**src/rtl/lc3_pkg.sv**
```systemverilog
// Shared LC-3b datapath definitions: data width, NZP bit positions and the
// packed condition-code type used by every unit that handles flags.
package lc3_pkg;

    localparam int DATA_W = 16;

    // Bit positions of the flags inside a 3-bit {N,Z,P} vector.
    localparam int NZP_N = 2;
    localparam int NZP_Z = 1;
    localparam int NZP_P = 0;

    // Condition codes. Field order matches the {N,Z,P} bit layout.
    typedef struct packed {
        logic n;
        logic z;
        logic p;
    } nzp_t;

endpackage : lc3_pkg

```
**src/rtl/cc_classify.sv**
```systemverilog
// Sign classifier: maps a two's-complement word onto a one-hot {n,z,p}.
// Purely combinational, so any unit needing sign information can reuse it.
module cc_classify
    import lc3_pkg::*;
#(
    parameter int DATA_W = lc3_pkg::DATA_W
) (
    input  logic [DATA_W-1:0] i_data,
    output nzp_t              o_nzp
);

    logic w_neg;
    logic w_zero;

    assign w_neg  = i_data[DATA_W-1];
    assign w_zero = (i_data == '0);

    // Exactly one flag is set for every defined input word.
    always_comb begin
        o_nzp   = '0;
        o_nzp.n = w_neg;
        o_nzp.z = w_zero;
        o_nzp.p = ~w_neg & ~w_zero;
    end

endmodule : cc_classify

```
**src/rtl/cond_code_reg.sv**
```systemverilog
// LC-3b condition-code register. Latches the classified ALU/bus result on
// LD_CC, restores a saved {N,Z,P} verbatim on LD_PSR (which has priority),
// and evaluates the branch condition combinationally from the stored flags.
module cond_code_reg
    import lc3_pkg::*;
#(
    parameter int DATA_W = lc3_pkg::DATA_W
) (
    input  logic              clk,
    input  logic              rst_n,
    input  logic              LD_CC,
    input  logic [DATA_W-1:0] data,
    input  logic              LD_PSR,
    input  logic [2:0]        psr_nzp,
    input  logic [2:0]        br_nzp,
    output logic              N,
    output logic              Z,
    output logic              P,
    output logic              br_taken
);

    nzp_t       w_class;
    nzp_t       r_nzp;
    logic [2:0] w_flags;

    cc_classify #(
        .DATA_W (DATA_W)
    ) u_cc_classify (
        .i_data (data),
        .o_nzp  (w_class)
    );

    // Flag register: reset to 000, restore path beats classify path, else hold.
    // Data is only sampled when LD_CC is set, so unknown data cannot leak in.
    always_ff @(posedge clk or negedge rst_n) begin
        if (!rst_n) begin
            r_nzp <= '0;
        end else if (LD_PSR) begin
            r_nzp <= nzp_t'(psr_nzp);
        end else if (LD_CC) begin
            r_nzp <= w_class;
        end
    end

    assign w_flags = r_nzp;

    assign N = w_flags[NZP_N];
    assign Z = w_flags[NZP_Z];
    assign P = w_flags[NZP_P];

    // Branch is taken when any flag selected by the instruction mask is set.
    assign br_taken = |(br_nzp & w_flags);

endmodule : cond_code_reg

```
**config.mk**
```make
export PLATFORM = ihp-sg13g2
export DESIGN_NAME = cond_code_reg
export DESIGN_NICKNAME = d
export VERILOG_FILES = /design/src/rtl/lc3_pkg.sv /design/src/rtl/cc_classify.sv /design/src/rtl/cond_code_reg.sv
export SDC_FILE = /design/constraint.sdc
export NUM_CORES = 1
export LEC_CHECK = 0
export ABC_CLOCK_PERIOD_IN_PS = 900
export BUFFER_PORTS_ARGS = -buffer_cell sg13g2_buf_1
export CAP_MARGIN = 20
export CORE_AREA = 20 20 83 86
export CTS_BUF_LIST = sg13g2_buf_4
export DETAILED_ROUTE_END_ITERATION = 6
export DIE_AREA = 0 0 103 106
export PLACE_DENSITY = 0.3
export SLEW_MARGIN = 40
export SYNTH_ARGS = -nofsm -noshare
export SYNTH_HDL_FRONTEND = slang
export SYNTH_SLANG_ARGS = --single-unit
```
**constraint.sdc**
```tcl
create_clock -name clk -period 0.9 [get_ports clk]
set_input_delay 0.045 -clock clk [delete_from_list [all_inputs] [get_ports clk]]
set_output_delay 0.045 -clock clk [all_outputs]
set_load 0.05 [all_outputs]
```
==> impl_results.md <==
* Status: completed
* Number of tap cells inserted at 0
* Final instance count without filler cells at 56
* Final Setup Violations at 0
* Total setup buffers inserted after CTS at 0
* Number of slew-limit violations in the final report at 0
* Yosys reg bits at 3
* Reg clk slew, reported paths at 30 ps
* Max-fanout violation count at 0
* Placement Cell Area at 595 µm²
* Fraction of final layout cells sized beyond drive strength 1 at 12.5%
* Maximum vdd ir drop at 677 µV
* Inserted Clock Buffers at 3
* Worst setup path class: reg -> out
* Clock insertion delay at the later pin of the skew report at 150 ps
* Worst-path maximum fanout at 3
* Final critical-path required period at 724 ps
* Clk Tree Root Cell: sg13g2_buf_4
* Overflow after GRT at 0
* DIE AREA at 10,900 µm²
* Seq/Total Area, Yosys at 38.2%
* First-pass GRT wire length at 2430 µm
* Synth cell types at 12
* Fill cells at 282
* Antenna violations before repair at 0
* I/O pins at 30
* H-tree depth at 1
* Vias in the first global route at 335
* Power Density at 709 nW/µm²
* Total vias in the final route at 295
* Antenna diode instance count at 0
* Number of hold violations in the final report at 0
* Setup repair after global routing missed its margin: false
* Effective utilization at floorplan at 10.2%
* Drt initial violations at 19
* CTS tree: done
* Critical path data required time at 850 ps
* Worst slew pin tran at 228 ps
* Net count after synthesis at 49
* Critical path data arrival time at 680 ps
* Final cell area excluding filler cells at 644 µm²
* Placer's final routability congestion estimate at 0.593
* Tot Pwr at 457 µW
* All-Layer GR Usage at 2.19%
* Leading cell type in the layout, fill and taps excluded: sg13g2_buf_1
* Grt Metal3 use at 4.77%
* TritonCTS sink count at 3
* Placed Cells incl. Taps at 52
* Max Buffers Root-to-Sink at 2
* Number of max-cap violations at 0
* Post-synth design cell area at 385 µm²
* Synth-to-Final Area Change at 67.5%
* Core ar. at 3770 µm²
* Avg Vias per Cell at 5.27
* Metal2 demand-to-capacity share in global routing at 3.77%
* Nature of the critical path startpoint: flip-flop
* PostCTS Resize Cnt at 0
* Number of buffers added to fix hold violations after cts at 0
* Pin count of the biggest net entering global routing at 7
* Top library cells by usage in the layout, fill and taps aside: sg13g2_buf_1 (29), sg13g2_nor4_2 (4)
* Total Nets Final at 83
* HPWL after detailed placement at 1440 µm
* Path category of the worst min-delay check: in -> reg
* Average wire per standard cell at 27.8 µm
* Port Buf Inserts at 29
* Total Negative Setup Slacks at 0 ps
* Mean Syn Cell Area at 16.7 µm²
* Wire length reported by the detailed router at 1560 µm
* Portion of the clock cycle consumed by the worst path in the final layout at 80.5%
* Busiest grt layer: Metal3
* Synth warnings at 1
* Post-route ant nets at 0
* Metal4 track utilization from global routing at 0%
* Synth Instances at 23
* Die width at 103 µm
* Max-Slew Margin vs Limit at 90.9%
* Highest Clock Rate at 1380 MHz
* DRC errors left at 0
* Kind of end point of the critical path: output port
* Vertical extent of the die at 106 µm
* Worst Skew at 0 ps
* Total leakage power at 0.196 µW
* Row Count at 16
* Number of detailed-route iterations in the first pass at 4
==> area by class of cell <==
| type | instances | area [µm²] | area share (%) |
|---|---|---|---|
| clock inverters | 1 | 5.44 | 0.845 |
| multi-input cells | 20 | 238 | 36.9 |
| repair buffers | 29 | 210 | 32.7 |
| clock buffers | 3 | 43.5 | 6.76 |
| flip-flops and latches | 3 | 147 | 22.8 |
==> where the power goes <==
| group | switching, µW | internal [µW] |
|---|---|---|
| combinational | 57.0 | 32.0 |
| sequential | 4.93 | 191 |
| clock | 47.0 | 124 |
==> flip-flops by register name, indices dropped and copies added (netlist names) <==
register  count
N             1
P             1
Z             1
==> kinds of logic after synthesis <==
kind of cell	after synthesis	synth area share, %
DFF	3	38.2
AOI/OAI and AO/OA	7	17.9
and+or+nand+nor	13	43.9
==> synth_stat cells <==
cell type	instances	share of area, %
sg13g2_nor2b_1	1	2.4
sg13g2_nor2_1	1	1.9
sg13g2_a22oi_1	3	8.5
sg13g2_or2_1	1	2.4
sg13g2_dfrbpq_1	3	38
sg13g2_nand2b_1	1	2.4
sg13g2_and4_1	1	3.8
sg13g2_nand4_1	1	2.8
sg13g2_a21oi_1	1	2.4
sg13g2_nand2_1	3	5.7
sg13g2_nor4_2	4	23
sg13g2_o21ai_1	3	7.1
==> per-stage QoR <==
step	hold WS [ps]	util, %	setup WS, ps
final	51.7	17.1	176
after global placement	216	15.8	228
after detailed placement	214	15.8	239
after global routing	82.6	17.1	153
after floorplan	126	-	190
after CTS	51.3	17.1	176
==> path summary, 6_finish.rpt <==
kind                       startpoint  endpoint  slack [ps]  cells past startpoint
max                                 P  br_taken         180                      3
min                        psr_nzp[2]         N          50                      3
max reg2reg                         N         N         350                      3
min reg2reg                         Z         Z         350                      2
max in group asynchronous       rst_n         Z         760                      1
min in group asynchronous       rst_n         P         120                      1
==> worst max-delay path, cell delays in order (launching register included) <==
cell and delay, ps:
sg13g2_dfrbpq_1 190, sg13g2_a22oi_1 80, sg13g2_nand2_1 50, sg13g2_buf_1 210
==> per-layer routing <==
metal	vias to the layer above	wire (µm)
Metal1	160	-
Metal2	131	505
Metal3	4	1040
Metal4	0	7
Metal5	-	0
No activity file was read; power rests on OpenSTA's default activity.
